**config.mk**
```make
export PLATFORM = ihp-sg13g2
export DESIGN_NAME = umi_req_arbiter_flat
export DESIGN_NICKNAME = d
export VERILOG_FILES = /design/src/rtl/umi_req_arbiter_if.sv /design/src/rtl/umi_req_arbiter.sv /design/src/flat_wrapper.sv
export SDC_FILE = /design/constraint.sdc
export NUM_CORES = 1
export LEC_CHECK = 0
export BUFFER_PORTS_ARGS = -buffer_cell sg13g2_buf_2
export CORE_AREA = 25 25 477 480
export CTS_BUF_LIST = sg13g2_buf_8
export CTS_CLUSTER_SIZE = 8
export DETAILED_ROUTE_END_ITERATION = 6
export DIE_AREA = 0 0 502 505
export SETUP_SLACK_MARGIN = 0.1
export SLEW_MARGIN = 20
export SYNTH_ARGS = -nofsm -noshare
export SYNTH_HDL_FRONTEND = slang
export SYNTH_SLANG_ARGS = --single-unit
```
**constraint.sdc**
```tcl
create_clock -name clk -period 9.9 [get_ports clk]
set_clock_uncertainty 0.2 [all_clocks]
set_input_delay 1.98 -clock clk [delete_from_list [all_inputs] [get_ports clk]]
set_output_delay 1.98 -clock clk [all_outputs]
set_load 0.01 [all_outputs]
```
**src/rtl/umi_req_arbiter_if.sv**
```systemverilog
// UMI request bundle between NREQ requesters and one host request port.
// The slave modport is the arbiter side; the master modport is the requester/host side.
interface umi_req_arbiter_if #(
  parameter int unsigned NREQ       = 4,
  parameter int unsigned CMD_WIDTH  = 32,
  parameter int unsigned ADDR_WIDTH = 64,
  parameter int unsigned DATA_WIDTH = 128
) ();
  logic [NREQ-1:0]            in_req_valid;
  logic [NREQ*CMD_WIDTH-1:0]  in_req_cmd;
  logic [NREQ*ADDR_WIDTH-1:0] in_req_dstaddr;
  logic [NREQ*ADDR_WIDTH-1:0] in_req_srcaddr;
  logic [NREQ*DATA_WIDTH-1:0] in_req_data;
  logic [NREQ-1:0]            in_req_ready;
  logic                       out_req_valid;
  logic [CMD_WIDTH-1:0]       out_req_cmd;
  logic [ADDR_WIDTH-1:0]      out_req_dstaddr;
  logic [ADDR_WIDTH-1:0]      out_req_srcaddr;
  logic [DATA_WIDTH-1:0]      out_req_data;
  logic                       out_req_ready;
  logic [NREQ-1:0]            out_grant;

  modport slave (
    input  in_req_valid, in_req_cmd, in_req_dstaddr, in_req_srcaddr, in_req_data,
    input  out_req_ready,
    output in_req_ready,
    output out_req_valid, out_req_cmd, out_req_dstaddr, out_req_srcaddr, out_req_data,
    output out_grant
  );

  modport master (
    output in_req_valid, in_req_cmd, in_req_dstaddr, in_req_srcaddr, in_req_data,
    output out_req_ready,
    input  in_req_ready,
    input  out_req_valid, out_req_cmd, out_req_dstaddr, out_req_srcaddr, out_req_data,
    input  out_grant
  );
endinterface

```
**src/rtl/umi_req_arbiter.sv**
```systemverilog
// Round-robin arbiter sharing one registered UMI host request port among NREQ requesters.
// Optional per-requester saturating grant counters: define UMI_REQ_ARBITER_GRANT_CNT_EN.
module umi_req_arbiter #(
  parameter int unsigned NREQ       = 4,
  parameter int unsigned CMD_WIDTH  = 32,
  parameter int unsigned ADDR_WIDTH = 64,
  parameter int unsigned DATA_WIDTH = 128
) (
  input  logic              clk,
  input  logic              reset,
  umi_req_arbiter_if.slave  bus
`ifdef UMI_REQ_ARBITER_GRANT_CNT_EN
  ,
  output logic [NREQ*16-1:0] grant_cnt
`endif
);

  localparam int unsigned PtrW = (NREQ > 1) ? $clog2(NREQ) : 1;

  logic [PtrW-1:0]       ptr_q, ptr_d;
  logic                  valid_q;
  logic [NREQ-1:0]       grant_q;
  logic [CMD_WIDTH-1:0]  cmd_q, sel_cmd;
  logic [ADDR_WIDTH-1:0] dstaddr_q, sel_dstaddr;
  logic [ADDR_WIDTH-1:0] srcaddr_q, sel_srcaddr;
  logic [DATA_WIDTH-1:0] data_q, sel_data;

  logic                  load;
  logic                  win_found;
  logic [PtrW-1:0]       win_off, win_idx;
  logic [PtrW:0]         win_sum, nxt_sum;
  logic [NREQ-1:0]       win_oh;
  logic [2*NREQ-1:0]     dbl_valid;
  logic [NREQ-1:0]       rot_valid;

  assign load = !valid_q || bus.out_req_ready;

  // Rotate valids so bit 0 is the requester at ptr; the lowest set bit is the winner offset.
  always_comb begin
    dbl_valid = {bus.in_req_valid, bus.in_req_valid};
    rot_valid = NREQ'(dbl_valid >> ptr_q);
    win_found = |rot_valid;
    win_off   = '0;
    for (int i = NREQ - 1; i >= 0; i--) begin
      if (rot_valid[i]) win_off = PtrW'(i);
    end
    win_sum = {1'b0, ptr_q} + {1'b0, win_off};
    win_idx = (win_sum >= (PtrW+1)'(NREQ)) ? PtrW'(win_sum - (PtrW+1)'(NREQ))
                                           : win_sum[PtrW-1:0];
    win_oh  = win_found ? (NREQ'(1) << win_idx) : '0;
    nxt_sum = {1'b0, win_idx} + (PtrW+1)'(1);
    ptr_d   = (nxt_sum >= (PtrW+1)'(NREQ)) ? '0 : nxt_sum[PtrW-1:0];
  end

  always_comb begin
    sel_cmd     = '0;
    sel_dstaddr = '0;
    sel_srcaddr = '0;
    sel_data    = '0;
    for (int i = 0; i < NREQ; i++) begin
      if (win_oh[i]) begin
        sel_cmd     = bus.in_req_cmd[i*CMD_WIDTH +: CMD_WIDTH];
        sel_dstaddr = bus.in_req_dstaddr[i*ADDR_WIDTH +: ADDR_WIDTH];
        sel_srcaddr = bus.in_req_srcaddr[i*ADDR_WIDTH +: ADDR_WIDTH];
        sel_data    = bus.in_req_data[i*DATA_WIDTH +: DATA_WIDTH];
      end
    end
  end

  // Combinational out_req_ready -> in_req_ready path; integrators must account for it.
  assign bus.in_req_ready = load ? win_oh : '0;

  always_ff @(posedge clk or posedge reset) begin
    if (reset) begin
      ptr_q     <= '0;
      valid_q   <= 1'b0;
      grant_q   <= '0;
      cmd_q     <= '0;
      dstaddr_q <= '0;
      srcaddr_q <= '0;
      data_q    <= '0;
    end else if (load) begin
      valid_q <= win_found;
      grant_q <= win_oh;
      if (win_found) begin
        ptr_q     <= ptr_d;
        cmd_q     <= sel_cmd;
        dstaddr_q <= sel_dstaddr;
        srcaddr_q <= sel_srcaddr;
        data_q    <= sel_data;
      end
    end
  end

  assign bus.out_req_valid   = valid_q;
  assign bus.out_grant       = grant_q;
  assign bus.out_req_cmd     = cmd_q;
  assign bus.out_req_dstaddr = dstaddr_q;
  assign bus.out_req_srcaddr = srcaddr_q;
  assign bus.out_req_data    = data_q;

`ifdef UMI_REQ_ARBITER_GRANT_CNT_EN
  logic [15:0] cnt_q [NREQ];

  always_ff @(posedge clk or posedge reset) begin
    if (reset) begin
      for (int i = 0; i < NREQ; i++) cnt_q[i] <= '0;
    end else begin
      for (int i = 0; i < NREQ; i++) begin
        if (load && win_oh[i] && (cnt_q[i] != 16'hFFFF)) cnt_q[i] <= cnt_q[i] + 16'd1;
      end
    end
  end

  always_comb begin
    grant_cnt = '0;
    for (int i = 0; i < NREQ; i++) grant_cnt[i*16 +: 16] = cnt_q[i];
  end
`endif

endmodule

```
**src/flat_wrapper.sv**
```systemverilog
// flat-port wrapper written by rule: the top's interface ports become plain ports
module umi_req_arbiter_flat 
#(
  parameter int unsigned NREQ       = 4,
  parameter int unsigned CMD_WIDTH  = 32,
  parameter int unsigned ADDR_WIDTH = 64,
  parameter int unsigned DATA_WIDTH = 128
)
  (clk, reset, bus_in_req_valid, bus_in_req_cmd, bus_in_req_dstaddr, bus_in_req_srcaddr, bus_in_req_data, bus_out_req_ready, bus_in_req_ready, bus_out_req_valid, bus_out_req_cmd, bus_out_req_dstaddr, bus_out_req_srcaddr, bus_out_req_data, bus_out_grant);
  umi_req_arbiter_if #(.NREQ(NREQ), .CMD_WIDTH(CMD_WIDTH), .ADDR_WIDTH(ADDR_WIDTH), .DATA_WIDTH(DATA_WIDTH)) bus_i ();
  input  logic clk;
  input  logic reset;
  input wire logic [$bits(bus_i.in_req_valid)-1:0] bus_in_req_valid;
  input wire logic [$bits(bus_i.in_req_cmd)-1:0] bus_in_req_cmd;
  input wire logic [$bits(bus_i.in_req_dstaddr)-1:0] bus_in_req_dstaddr;
  input wire logic [$bits(bus_i.in_req_srcaddr)-1:0] bus_in_req_srcaddr;
  input wire logic [$bits(bus_i.in_req_data)-1:0] bus_in_req_data;
  input wire logic [$bits(bus_i.out_req_ready)-1:0] bus_out_req_ready;
  output wire logic [$bits(bus_i.in_req_ready)-1:0] bus_in_req_ready;
  output wire logic [$bits(bus_i.out_req_valid)-1:0] bus_out_req_valid;
  output wire logic [$bits(bus_i.out_req_cmd)-1:0] bus_out_req_cmd;
  output wire logic [$bits(bus_i.out_req_dstaddr)-1:0] bus_out_req_dstaddr;
  output wire logic [$bits(bus_i.out_req_srcaddr)-1:0] bus_out_req_srcaddr;
  output wire logic [$bits(bus_i.out_req_data)-1:0] bus_out_req_data;
  output wire logic [$bits(bus_i.out_grant)-1:0] bus_out_grant;
  assign bus_i.in_req_valid = bus_in_req_valid;
  assign bus_i.in_req_cmd = bus_in_req_cmd;
  assign bus_i.in_req_dstaddr = bus_in_req_dstaddr;
  assign bus_i.in_req_srcaddr = bus_in_req_srcaddr;
  assign bus_i.in_req_data = bus_in_req_data;
  assign bus_i.out_req_ready = bus_out_req_ready;
  assign bus_in_req_ready = bus_i.in_req_ready;
  assign bus_out_req_valid = bus_i.out_req_valid;
  assign bus_out_req_cmd = bus_i.out_req_cmd;
  assign bus_out_req_dstaddr = bus_i.out_req_dstaddr;
  assign bus_out_req_srcaddr = bus_i.out_req_srcaddr;
  assign bus_out_req_data = bus_i.out_req_data;
  assign bus_out_grant = bus_i.out_grant;
  umi_req_arbiter #(.NREQ(NREQ), .CMD_WIDTH(CMD_WIDTH), .ADDR_WIDTH(ADDR_WIDTH), .DATA_WIDTH(DATA_WIDTH)) u_core (.clk(clk), .reset(reset), .bus(bus_i));
endmodule
```
**ihp-sg13g2_excerpts/config.mk**
```make
# Some lines of ihp-sg13g2/config.mk
# The design's config.mk overrides what is set with ?=.
export DONT_USE_CELLS += \
sg13g2_lgcp_1 \
sg13g2_sighold \
sg13g2_slgcp_1 \
sg13g2_dfrbp_2
export CORE_MARGIN ?= 17.5
export PLACE_DENSITY ?= 0.65
export MIN_ROUTING_LAYER    ?= Metal2
export MAX_ROUTING_LAYER    ?= Metal5
```
**ihp-sg13g2_excerpts/tech.lef**
```lef
# Some lines of ihp-sg13g2/lef/sg13g2_tech.lef
LAYER Metal2
  TYPE ROUTING ;
  DIRECTION VERTICAL ;
  PITCH 0.48 ;
  WIDTH 0.20 ;
END Metal2
LAYER Metal3
  TYPE ROUTING ;
  DIRECTION HORIZONTAL ;
  PITCH 0.42 ;
  WIDTH 0.20 ;
END Metal3
LAYER Metal4
  TYPE ROUTING ;
  DIRECTION VERTICAL ;
  PITCH 0.48 ;
  WIDTH 0.20 ;
END Metal4
LAYER Metal5
  TYPE ROUTING ;
  DIRECTION HORIZONTAL ;
  PITCH 0.42 ;
  WIDTH 0.20 ;
END Metal5
# Some lines of ihp-sg13g2/lef/sg13g2_stdcell.lef
SITE CoreSite
  CLASS CORE ;
  SIZE 0.48 BY 3.78 ;
END CoreSite
```
**ihp-sg13g2_excerpts/setRC.tcl**
```tcl
# Some lines of ihp-sg13g2/setRC.tcl
# Resistance in kohm and capacitance in pF, per um of wire. Final timing uses extracted values instead.
set_layer_rc -layer Metal2 -resistance 2.53519E-03 -capacitance 1.69121E-04
set_layer_rc -layer Metal3 -resistance 1.54329E-03 -capacitance 1.82832E-04
set_layer_rc -layer Metal4 -resistance 6.31424E-04 -capacitance 1.66454E-04
set_layer_rc -layer Metal5 -resistance 6.84051E-04 -capacitance 8.57431E-05
set_wire_rc -signal -resistance 2.07259E-03 -capacitance 1.73072E-04
set_wire_rc -clock -resistance 2.48603E-03 -capacitance 1.44812E-04
```
**ihp-sg13g2_excerpts/cells.lib**
```liberty
/* Excerpt of the cell library that the flow read, with its values unchanged. Cells: for some kinds
   of gate, the type with the most total area after synthesis of the first run. It also covers part
   of the worst setup path after layout of the first run. Some of that path's arcs have their delay
   table, in full. Other cells, attributes and tables are omitted. */
/* ihp-sg13g2/lib/sg13g2_stdcell_typ_1p20V_25C.lib */
library (sg13g2_stdcell_typ_1p20V_25C) {
  delay_model : table_lookup;
  capacitive_load_unit (1,pf);
  leakage_power_unit : "1pW";
  time_unit : "1ns";
  voltage_unit : "1V";
  input_threshold_pct_fall : 50;
  input_threshold_pct_rise : 50;
  nom_temperature : 25;
  nom_voltage : 1.2;
  output_threshold_pct_fall : 50;
  output_threshold_pct_rise : 50;
  slew_lower_threshold_pct_fall : 20;
  slew_lower_threshold_pct_rise : 20;
  slew_upper_threshold_pct_fall : 80;
  slew_upper_threshold_pct_rise : 80;
  operating_conditions (sg13g2_stdcell_typ_1p20V_25C) {
    process : 1;
    temperature : 25;
    voltage : 1.2;
  }
  lu_table_template (TIMING_DELAY_7x7ds1) {
    variable_1 : input_net_transition;
    variable_2 : total_output_net_capacitance;
  }
  cell (sg13g2_a22oi_1) {
    area : 10.8486;
    cell_leakage_power : 138.865;
    pin (Y) {
      direction : "output";
      function : "!((A1*A2)+(B1*B2))";
    }
    pin (A1) {
      direction : "input";
      capacitance : 0.00310361;
      rise_capacitance : 0.00308057;
      fall_capacitance : 0.00312665;
    }
    pin (A2) {
      direction : "input";
      capacitance : 0.00309569;
      rise_capacitance : 0.00314706;
      fall_capacitance : 0.00304433;
    }
    pin (B1) {
      direction : "input";
      capacitance : 0.00303787;
      rise_capacitance : 0.00317505;
      fall_capacitance : 0.0029007;
    }
    pin (B2) {
      direction : "input";
      capacitance : 0.00301539;
      rise_capacitance : 0.00307879;
      fall_capacitance : 0.002952;
    }
  }
  cell (sg13g2_buf_1) {
    area : 7.2576;
    pin (X) {
      direction : "output";
      function : "A";
      timing () {
        related_pin : "A";
        timing_sense : positive_unate;
        timing_type : combinational;
        cell_rise (TIMING_DELAY_7x7ds1) {
          index_1 ("0.0186, 0.0966, 0.174, 0.3294, 0.6408, 1.263, 2.5074");
          index_2 ("0.001, 0.0234, 0.039, 0.0648, 0.108, 0.18, 0.3");
          values ( \
            "0.0497009, 0.115315, 0.158891, 0.230819, 0.350969, 0.551218, 0.884669", \
            "0.0829743, 0.149228, 0.192875, 0.26469, 0.385024, 0.585176, 0.91895", \
            "0.103788, 0.170779, 0.214343, 0.286279, 0.406452, 0.606907, 0.940268", \
            "0.132908, 0.202704, 0.246186, 0.317797, 0.437829, 0.63809, 0.971759", \
            "0.172056, 0.249008, 0.292117, 0.363637, 0.483223, 0.683356, 1.01661", \
            "0.224761, 0.315172, 0.358203, 0.429152, 0.5489, 0.747993, 1.08054", \
            "0.295565, 0.406667, 0.45348, 0.525325, 0.64542, 0.845755, 1.1786" \
          );
        }
      }
    }
    pin (A) {
      direction : "input";
      capacitance : 0.00226339;
      rise_capacitance : 0.00229273;
      fall_capacitance : 0.00223405;
    }
  }
  cell (sg13g2_buf_8) {
    area : 23.5872;
    cell_leakage_power : 692.69;
    pin (X) {
      direction : "output";
      function : "A";
    }
    pin (A) {
      direction : "input";
      capacitance : 0.00856578;
      rise_capacitance : 0.00870885;
      fall_capacitance : 0.00842272;
    }
  }
  cell (sg13g2_dfrbpq_1) {
    area : 48.9888;
    cell_leakage_power : 510.516;
    pin (Q) {
      direction : "output";
      function : "IQ";
    }
    pin (CLK) {
      direction : "input";
      capacitance : 0.00276968;
      rise_capacitance : 0.00296935;
      fall_capacitance : 0.00253673;
    }
    pin (D) {
      direction : "input";
      capacitance : 0.00141962;
      rise_capacitance : 0.00140953;
      fall_capacitance : 0.00142972;
    }
    pin (RESET_B) {
      direction : "input";
      capacitance : 0.00508666;
      rise_capacitance : 0.00509659;
      fall_capacitance : 0.00507838;
    }
    ff (IQ,IQN) {
      clear : "RESET_B'";
      clocked_on : "CLK";
      next_state : "D";
    }
  }
  cell (sg13g2_inv_1) {
    area : 5.4432;
    cell_leakage_power : 63.0032;
    pin (Y) {
      direction : "output";
      function : "!(A)";
    }
    pin (A) {
      direction : "input";
      capacitance : 0.00286745;
      rise_capacitance : 0.0029192;
      fall_capacitance : 0.00281571;
    }
  }
  cell (sg13g2_nor2b_1) {
    area : 9.072;
    cell_leakage_power : 130.258;
    pin (Y) {
      direction : "output";
      function : "!(A+!B_N)";
    }
    pin (A) {
      direction : "input";
      capacitance : 0.00292348;
      rise_capacitance : 0.00299738;
      fall_capacitance : 0.00284958;
    }
    pin (B_N) {
      direction : "input";
      capacitance : 0.00226593;
      rise_capacitance : 0.00229613;
      fall_capacitance : 0.00223574;
    }
  }
  cell (sg13g2_nor4_1) {
    area : 10.8864;
    pin (Y) {
      direction : "output";
      function : "!(A+B+C+D)";
      timing () {
        related_pin : "A";
        timing_sense : negative_unate;
        timing_type : combinational;
        cell_rise (TIMING_DELAY_7x7ds1) {
          index_1 ("0.0186, 0.0966, 0.174, 0.3294, 0.6408, 1.263, 2.5074");
          index_2 ("0.001, 0.0234, 0.039, 0.0648, 0.108, 0.18, 0.3");
          values ( \
            "0.11587, 0.382602, 0.56597, 0.868755, 1.37557, 2.22015, 3.62772", \
            "0.141161, 0.408673, 0.592505, 0.895954, 1.40331, 2.24826, 3.6561", \
            "0.158012, 0.427982, 0.612178, 0.915749, 1.42368, 2.26837, 3.67606", \
            "0.18102, 0.462158, 0.646941, 0.950795, 1.46273, 2.30383, 3.71338", \
            "0.208862, 0.519243, 0.710474, 1.01744, 1.52613, 2.37165, 3.78028", \
            "0.236476, 0.607658, 0.814623, 1.13724, 1.65633, 2.50466, 3.91235", \
            "0.267911, 0.735866, 0.97832, 1.33281, 1.88841, 2.76148, 4.1777" \
          );
        }
      }
    }
    pin (A) {
      direction : "input";
      capacitance : 0.00298675;
      rise_capacitance : 0.0029524;
      fall_capacitance : 0.00302109;
    }
    pin (B) {
      direction : "input";
      capacitance : 0.003003;
      rise_capacitance : 0.00299387;
      fall_capacitance : 0.00301212;
    }
    pin (C) {
      direction : "input";
      capacitance : 0.00297233;
      rise_capacitance : 0.00298617;
      fall_capacitance : 0.00295848;
    }
    pin (D) {
      direction : "input";
      capacitance : 0.00283259;
      rise_capacitance : 0.00292446;
      fall_capacitance : 0.00274073;
    }
  }
}
```
# Word-level counts from Yosys, hierarchy flattened
# Cells that the tools add are included.
# word_totals
word_cells	42
ff_bits	295
in_bits	1159
out_inout_bits	297
# op_classes
n_reduce_logical	4
mux	24
magnitude_cmp	2
n_addsub	3
n_shift	2
# op_table
operator	n
$mux 128	4
$mux 64	8
$mux 32	4
$mux 2	6
$mux 4	2
$shr 8x2->4	1
$ge 3x3->1 const B	2
$reduce_or 4->1	1
$shl 1x2->4 const A	1
$add 2x1->3 const B	1
$add 2x2->3	1
$reduce_and 2->1	1
$sub 2x1->2 const B	1
$logic_not 1->1	1
$logic_or 1x1->1	1

# Longest topological paths before layout
# Gate-level depths: netlist of the first run.
# logic_depth
word_depth	14
ltp_mapped	9
ltp_nobuf	5

# Worst setup path before layout of the first run
# OpenSTA, ideal clock, no wires.
# synth_timing
path_type	input-to-output
start	in bus_in_req_valid[3]
end	out bus_in_req_ready[3]
path_buffers	4
required_time_ns	7.720
path_slack_ns	5.004
stages	8
arrival_time_ns	2.716
cell_sequence	buf_4 inv_1 a21oi_1 nor2b_1 buf_8 buf_8 buf_4 and2_1
# synth_via
elab_chain_cells	11
word_cells_on_any_way	13
cone_classes	2 x add/sub; 1 x order compare; 2 x shift; 7 x mux; 1 x reduce/logical
# synth_lines
element	line_no	source
from (decl)	flat_wrapper.sv:13	input wire logic [$bits(bus_i.in_req_valid)-1:0] bus_in_req_valid;
$shr 8x2->4 *	umi_req_arbiter.sv:41	rot_valid = NREQ'(dbl_valid >> ptr_q);
$mux 2 (4 in series)	umi_req_arbiter.sv:45	if (rot_valid[i]) win_off = PtrW'(i);
$add 2x2->3	umi_req_arbiter.sv:47	win_sum = {1'b0, ptr_q} + {1'b0, win_off};
$ge 3x3->1 / $sub 2x1->2 (equally long branches)	umi_req_arbiter.sv:48	win_idx = (win_sum >= (PtrW+1)'(NREQ)) ? PtrW'(win_sum - (PtrW+1)'(NREQ))
$mux 2	umi_req_arbiter.sv:48	
$shl 1x2->4	umi_req_arbiter.sv:50	win_oh = win_found ? (NREQ'(1) << win_idx) : '0;
$mux 4 *	umi_req_arbiter.sv:50	
$mux 4 *	umi_req_arbiter.sv:71	assign bus.in_req_ready = load ? win_oh : '0;
to (decl)	flat_wrapper.sv:19	output wire logic [$bits(bus_i.in_req_ready)-1:0] bus_in_req_ready;
# Every way passes the cells marked *; elsewhere a longest branch is shown, timed or not.

# Final worst setup path of the first run
# layout_timing
start	in bus_in_req_valid[3]
end	out bus_in_req_ready[2]
# The elaborated chain is that of the path after synthesis.

# Use of the excerpt's cells after synthesis of the first run
# synth_cell_usage
lib_cell	n	area_um2
dfrbpq_1	295	14451.7
a22oi_1	579	6281.3
inv_1	295	1605.7
buf_8	45	1061.4
buf_1	7	50.8
nor2b_1	4	36.3
nor4_1	3	32.7
other types (18)	472	6321.4
total	1700	29841.3

# Slew, load and delay along the final worst setup path of the first run
# Extracted parasitics: loads include the wires, and delays are computed at the effective capacitance, not at the whole load.
# layout_path_start
path_type	input-to-output
input_arrival_ns	1.9800
# layout_path_arcs
lib_cell	pins	edges	wire_delay_in_ns	input_transition_ns	load_pF	arc_delay_ns
buf_2	A to X	fall to fall	0.0003	0.0006	0.0490	0.1147
nor4_1	A to Y	fall to rise	0.0033	0.0843	0.0146	0.2993
or2_1	B to X	rise to rise	0.0003	0.2935	0.0222	0.1965
buf_1	A to X	rise to rise	0.0001	0.1004	0.0420	0.2016
nor4_1	B to Y	rise to fall	0.0005	0.1760	0.0108	0.1202
buf_2	A to X	fall to fall	0.0001	0.0888	0.0190	0.1182
# layout_path_end
arrival_time_ns	3.0354
required_time_ns	7.7200
path_slack_ns	4.6846

==> impl_metrics.py, run 1 <==
metrics = {
    "run_status": {
        "status": "finished clean",
    },
    "worst_setup_path": {
        "rrSetupSlack_ns": 6.59,
        "crit_path_start_kind": "input pin",
        "critPathMaxFanout": 8,
        "crit_chain": "buf_2, nor4_1, or2_1, buf_1, nor4_1, buf_2",
        "reg2reg_to": "u_core.bus.out_req_data[81]",
        "crit_required_ns": 7.72,
        "crit_slowest_cell": "nor4_1",
        "r2r.worst_path.cells": 14,
        "startpoint": "bus_in_req_valid[3]",
        "worstSetupEndpointType": "output port",
        "crit_path_max_incr_delay_ns": 0.30,
        "crit_end": "bus_in_req_ready[2]",
        "r2r-start": "u_core.bus.out_req_valid",
        "path_class": "input pin to output port",
        "critPathArrivalTime_ns": 3.04,
    },
    "route": {
        "drc_errors": 0,
        "ant_nets": 0,
        "drt-pass1-iter-count": 5,
        "vias": 23618,
        "wire_per_inst_um": 69.34,
        "wl_um": 232900,
        "via_per_inst": 7.033,
        "drt_iter0_markers": 2612,
    },
    "global_routing": {
        "antenna_found_initial": 56,
        "gr-total-overflow": 0,
        "track_usage": 0.1131,
        "grt_pass1_vias": 23646,
        "grt_pass1_wl_um": 286400,
        "grt_max_degree": 9,
    },
    "placed_design": {
        "port_buffers": 1455,
        "dpl.cell_count": 3296,
        "post-dp-hpwl_um": 214300,
        "gp_congestion": 0.7360,
        "pre_cts_ws_ns": 4.671,
    },
    "clock_tree": {
        "cts.sinks": 295,
        "clock_latency_ns": 0.35,
        "post_cts_resized": 0,
        "cts_buffers": 47,
        "cts_max_level": 3,
        "ctsRootBufferMaster": "buf_8",
        "cts_hold_buf": 0,
        "clk_pin_slew_ns": 0.03,
        "tritoncts": "built",
        "cts_setup_buffers": 0,
        "clk_path_buf_depth": 3,
    },
    "cells_and_area": {
        "finalNonFillerCells": 3358,
        "fin_nets": 4504,
        "nFillCells": 14501,
        "utilization": 0.2163,
        "drive_gt1_frac": 0.4513,
        "synthToLayoutAreaGrowth_pct": 47.03,
    },
    "pwr": {
        "leakagePower_nw": 10150,
        "finalPower_w": 0.004148,
        "power_density_nw_per_um2": 94.48,
        "vdd_ir_drop_max_v": 0.002480,
    },
    "logic_synthesis": {
        "avgSynthCellArea_sq_um": 17.57,
        "synthCells": 1700,
        "yosysSeqAreaShare": 0.4843,
        "synth_cell_types": 25,
        "yosys_warnings": 1,
        "netlist_area_sq_um": 29860,
        "synthTopCellsByArea": "dfrbpq_1 48%, a22oi_1 21%, a221oi_1 14%, inv_1 5.4%, buf_8 3.6%",
        "synth_nets": 2859,
        "yosys.area.top_type_share": 0.4843,
        "yosys_register_bits": 295,
        "synth_top_area_cell": "dfrbpq_1",
    },
    "timing": {
        "grt_setup_unrepaired": "no",
        "layout_setup_ws_ns": 4.685,
        "min_period_ns": 5.215,
        "slew-limit-headroom": 0.7850,
        "setup_viol": 0,
        "worstMarginPinSlew_ns": 0.5391,
        "timing.final.crit_share": 0.5268,
        "fanout_violations": 0,
        "tns_ns": 0,
        "clock.fmax_mhz": 191.7,
        "report.final.slew_viol_count": 0,
        "hold_viol_final": 0,
    },
    "die": {
        "ioPinCount": 1456,
        "rows": 119,
        "start_util": 0.1471,
        "die_w_um": 502,
        "die_h_um": 505,
        "core_area_sq_um": 203000,
        "tap_cells": 0,
        "die-area_sq_um": 253500,
    },
    "flow_run": {
        "maxCapViolations": 0,
    },
    "min_path": {
        "min-delay-start": "u_core.bus.out_req_dstaddr[9]",
        "hp-class": "register to register",
    },
}
cells by family after synthesis:
family	synth area share
AO/OA/AOI/OAI	0.3574
buffers and inverters	0.1501
flip-flops	0.4843
AND/OR/NAND/NOR	0.008269
routing by layer:
metal   wire, um  vias to the layer above  global-route usage
Metal1         -                    10312                   -
Metal2     98750                    11612              0.2289
Metal3    115500                     1477              0.2042
Metal4     14110                      217             0.01465
Metal5      4542                        -            0.006531
worst min-delay path by stage:
stage,end,slack [ns],depth (start not counted)
floorplan,u_core.bus.out_req_cmd[0],0.1,2
global placement,u_core.bus.out_req_srcaddr[14],0.09,2
detailed placement,u_core.bus.out_req_srcaddr[47],0.09,2
CTS,u_core.bus.out_req_srcaddr[47],0.1,2
global route,u_core.bus.out_req_dstaddr[42],0.11,2
finish,u_core.bus.out_req_dstaddr[9],0.1,2
Yosys cell counts:
cell type and instances:
nor4_1 3, nand2b_2 2, a21o_1 5, buf_2 80, a21oi_1 5, nor3_2 1, and2_1 1, a21oi_2 1
inv_1 295, or2_1 2, nand2_1 4, a22oi_1 579, nand3_1 1, dfrbpq_1 295, buf_4 65, buf_8 45
nor2_1 4, nand2b_1 2, a221oi_1 291, o21ai_1 4, buf_16 2, buf_1 7, nor2b_1 4, nor2_2 1
nor3_1 1
layout by cell type, fill, tap and decap left out:
| master | synthesis | final |
|---|---|---|
| buf_2 | 80 | 1455 |
| a22oi_1 | 579 | 579 |
| buf_1 | 7 | 340 |
| inv_1 | 295 | 297 |
| dfrbpq_1 | 295 | 295 |
| a221oi_1 | 291 | 291 |
| buf_8 | 45 | 50 |
| antennanp | 0 | 8 |
| a21oi_1 | 5 | 5 |
| a21o_1 | 5 | 5 |
| nor2b_1 | 4 | 4 |
| o21ai_1 | 4 | 4 |
| nor2_1 | 4 | 4 |
| nand2_1 | 4 | 4 |
| nor4_1 | 3 | 3 |
| or2_1 | 2 | 2 |
| nand2b_2 | 2 | 2 |
| nand2b_1 | 2 | 2 |
| inv_2 | 0 | 2 |
| a21oi_2 | 1 | 1 |
| nor3_2 | 1 | 1 |
| nor2_2 | 1 | 1 |
| nand3_1 | 1 | 1 |
| nor3_1 | 1 | 1 |
| and2_1 | 1 | 1 |
per-stage QoR:
step                hold slack (ns)  instance area, sq um
floorplan                   0.09973                 29860
global placement            0.08541                 42660
finish                      0.09767                 43910
detailed placement          0.08911                 42660
CTS                         0.09991                 43860
global route                 0.1101                 43910
sequential cells by signal, summed over array words and instances (netlist names):
signal                      count
u_core.bus.out_req_valid        1
u_core.ptr_q                    2
u_core.bus.out_req_cmd         32
u_core.bus.out_req_data       128
u_core.bus.out_req_dstaddr     64
u_core.bus.out_grant            4
u_core.bus.out_req_srcaddr     64
power by group:
| part | switching, W | total (W) | internal [W] |
|---|---|---|---|
| Sequential | 0.000118 | 0.00207 | 0.00195 |
| Combinational | 0.000855 | 0.00134 | 0.000482 |
| Clock | 0.000356 | 0.000740 | 0.000374 |
critical path: cells and delay by family:
kind,cells,cell delay [ns]
buf+inv,3,0.43
simple gates,3,0.62
layout make-up:
class	instances	area [sq um]	area share
multi-input combinational	911	10930	0.2490
clock buffer	50	1179	0.02686
timing repair buffer	1795	15670	0.3568
antenna	8	43.55	0.0009918
sequential	295	14450	0.3291
clock inverter	4	25.40	0.0005785
inverter	295	1606	0.03657
(Power assumes the default switching activity.)
==> inputs of run 2 (changes only) <==
clock period = 5.4 ns   (was 9.9 ns; I/O delays follow)
==> impl_metrics.py, run 2 (synthesized netlist as in run 1, its figures left out) <==
metrics = {
    "global_routing": {
        "grt_max_degree": 9,
        "grt_pass1_vias": 23447,
        "gr-total-overflow": 0,
        "antenna_found_initial": 55,
        "track_usage": 0.1116,
        "grt_pass1_wl_um": 282000,
    },
    "clock_tree": {
        "clock_latency_ns": 0.35,
        "cts_setup_buffers": 0,
        "cts.sinks": 295,
        "cts_hold_buf": 0,
        "post_cts_resized": 0,
        "clk_path_buf_depth": 3,
        "cts_buffers": 47,
        "cts_max_level": 3,
        "tritoncts": "built",
        "ctsRootBufferMaster": "buf_8",
        "clk_pin_slew_ns": 0.03,
    },
    "route": {
        "via_per_inst": 7.043,
        "drt_iter0_markers": 2719,
        "ant_nets": 0,
        "drc_errors": 0,
        "wl_metal2_um": 98900,
        "drt-pass1-iter-count": 5,
        "metal3_length_um": 113200,
        "wire_per_inst_um": 68.25,
        "vias": 23687,
        "wl_um": 229500,
        "dr_wl_metal4_um": 13530,
    },
    "die": {
        "die_h_um": 505,
        "start_util": 0.1471,
        "tap_cells": 0,
        "ioPinCount": 1456,
        "die-area_sq_um": 253500,
        "die_w_um": 502,
        "rows": 119,
        "core_area_sq_um": 203000,
    },
    "pwr": {
        "switching_share": 0.3200,
        "leakagePower_nw": 10150,
        "pwr-share-clk": 0.174,
        "p_seq_frac": 0.500,
        "p_int_w": 0.005146,
        "power_density_nw_per_um2": 172.4,
        "switchingPower_w": 0.002426,
        "vdd_ir_drop_max_v": 0.002504,
        "power_frac_comb": 0.325,
    },
    "timing": {
        "min_period_ns": 3.663,
        "report.final.slew_viol_count": 0,
        "fanout_violations": 2,
        "hold_viol_final": 0,
        "grt_setup_unrepaired": "no",
        "timing.final.crit_share": 0.6783,
        "clock.fmax_mhz": 273.0,
        "slew-limit-headroom": 0.6498,
        "tns_ns": 0,
        "worstMarginPinSlew_ns": 0.8782,
        "setup_viol": 0,
    },
    "placed_design": {
        "gp_congestion": 0.7365,
        "place_area_sq_um": 42710,
        "port_buffers": 1455,
        "post-dp-hpwl_um": 210200,
        "dpl.cell_count": 3294,
    },
    "worst_setup_path": {
        "worstSetupEndpointType": "output port",
        "crit_top_cell": "buf_2",
        "crit_path_start_kind": "input pin",
        "critPathTopFamily": "simple AND/OR/NAND/NOR gates",
        "critPathMaxFanout": 8,
        "crit_path_max_incr_delay_ns": 0.52,
        "crit_chain": "buf_2, buf_1, nand2b_2, a22oi_1, a21oi_1, nor4_1, buf_2",
        "path_class": "input pin to output port",
        "crit_slowest_cell": "nor4_1",
        "critPathArrivalTime_ns": 2.38,
        "crit_required_ns": 4.12,
        "cp_num_buf_inv": 3,
    },
    "cells_and_area": {
        "drive_gt1_frac": 0.4556,
        "utilization": 0.2167,
        "largest_reg_flops": 128,
        "mostFrequentLayoutCell": "buf_2",
        "finalNonFillerCells": 3363,
        "synthToLayoutAreaGrowth_pct": 47.28,
        "fin_nets": 4502,
        "final_cell_mix": "1,463 x buf_2, 579 x a22oi_1, 326 x buf_1",
        "final_cell_area_sq_um": 43980,
    },
    "run_status": {
        "status": "finished, violations left",
        "violations": "max-fanout violations",
    },
    "min_path": {
        "hp-class": "register to register",
    },
    "flow_run": {
        "maxCapViolations": 0,
    },
}
==> run 2: changes by cell type in the layout (fill, tap and decap cells not counted), moves of 2 or more <==
cell	previous run	this run
buf_1	340	326
buf_2	1455	1463
inv_1	297	295
antennanp	8	16
buf_4	0	2
==> run 2: power by group through the flow <==
| stage | clock network (W) | logic (W) | registers (W) |
|---|---|---|---|
| after detailed placement | 0 | 0.00247 | 0.00381 |
| after floorplan | 0 | 0.000978 | 0.00388 |
| after global placement | 0 | 0.00245 | 0.00380 |
| after CTS | 0.00130 | 0.00248 | 0.00379 |
| final | 0.00132 | 0.00247 | 0.00379 |
| after global routing | 0.00139 | 0.00266 | 0.00383 |
==> run 2: layer usage <==
layer	vias up	share of wire	GRT usage
Metal1	10317	-	-
Metal3	1493	0.49	0.1988
Metal4	184	0.059	0.01132
Metal5	-	0.017	0.006331
Metal2	11693	0.43	0.2326
==> run 2: through the flow <==
| step | setup WS [ns] | hold slack [ns] | total power (W) |
|---|---|---|---|
| after floorplan | 1.398 | 0.09973 | 0.004856 |
| after global placement | 1.606 | 0.08635 | 0.006255 |
| after detailed placement | 1.532 | 0.08982 | 0.006282 |
| after CTS | 1.746 | 0.09939 | 0.007570 |
| after global routing | 1.646 | 0.1092 | 0.007885 |
| final | 1.737 | 0.09777 | 0.007582 |
==> run 2: path summary, 6_finish.rpt <==
check / start / endpoint / slack [ns] / cells after the start
worst max-delay path: bus_in_req_valid[2] / bus_in_req_ready[2] / 1.74 / 7
worst min-delay path: u_core.bus.out_req_srcaddr[59] / u_core.bus.out_req_srcaddr[59] / 0.1 / 2
worst max register to register: u_core.ptr_q[1] / u_core.bus.out_req_data[86] / 2.50 / 11
worst min register to register: u_core.bus.out_req_srcaddr[59] / u_core.bus.out_req_srcaddr[59] / 0.1 / 2
max in group asynchronous: reset / u_core.bus.out_req_data[95] / 2.84 / 7
min in group asynchronous: reset / u_core.bus.out_req_data[6] / 0.81 / 2
==> run 2: final cells by class <==
cell class / instances / area (sq um)
clock inverter: 4 / 30.84
fill: 14460 / 159000
multi-input combinational: 911 / 10930
clock buffer: 49 / 1156
inverter: 295 / 1608
sequential: 295 / 14450
antenna: 16 / 87.09
timing repair buffer: 1793 / 15710
==> run 2: worst register-to-register path: stages, from the launching register on <==
cell and delay [ns]:
dfrbpq_1 0.24, buf_1 0.21, nor2b_1 0.19, o21ai_1 0.10, nor2_2 0.36, buf_1 0.46
buf_1 0.26, buf_1 0.17, buf_1 0.16, buf_1 0.21, a221oi_1 0.12, a22oi_1 0.08
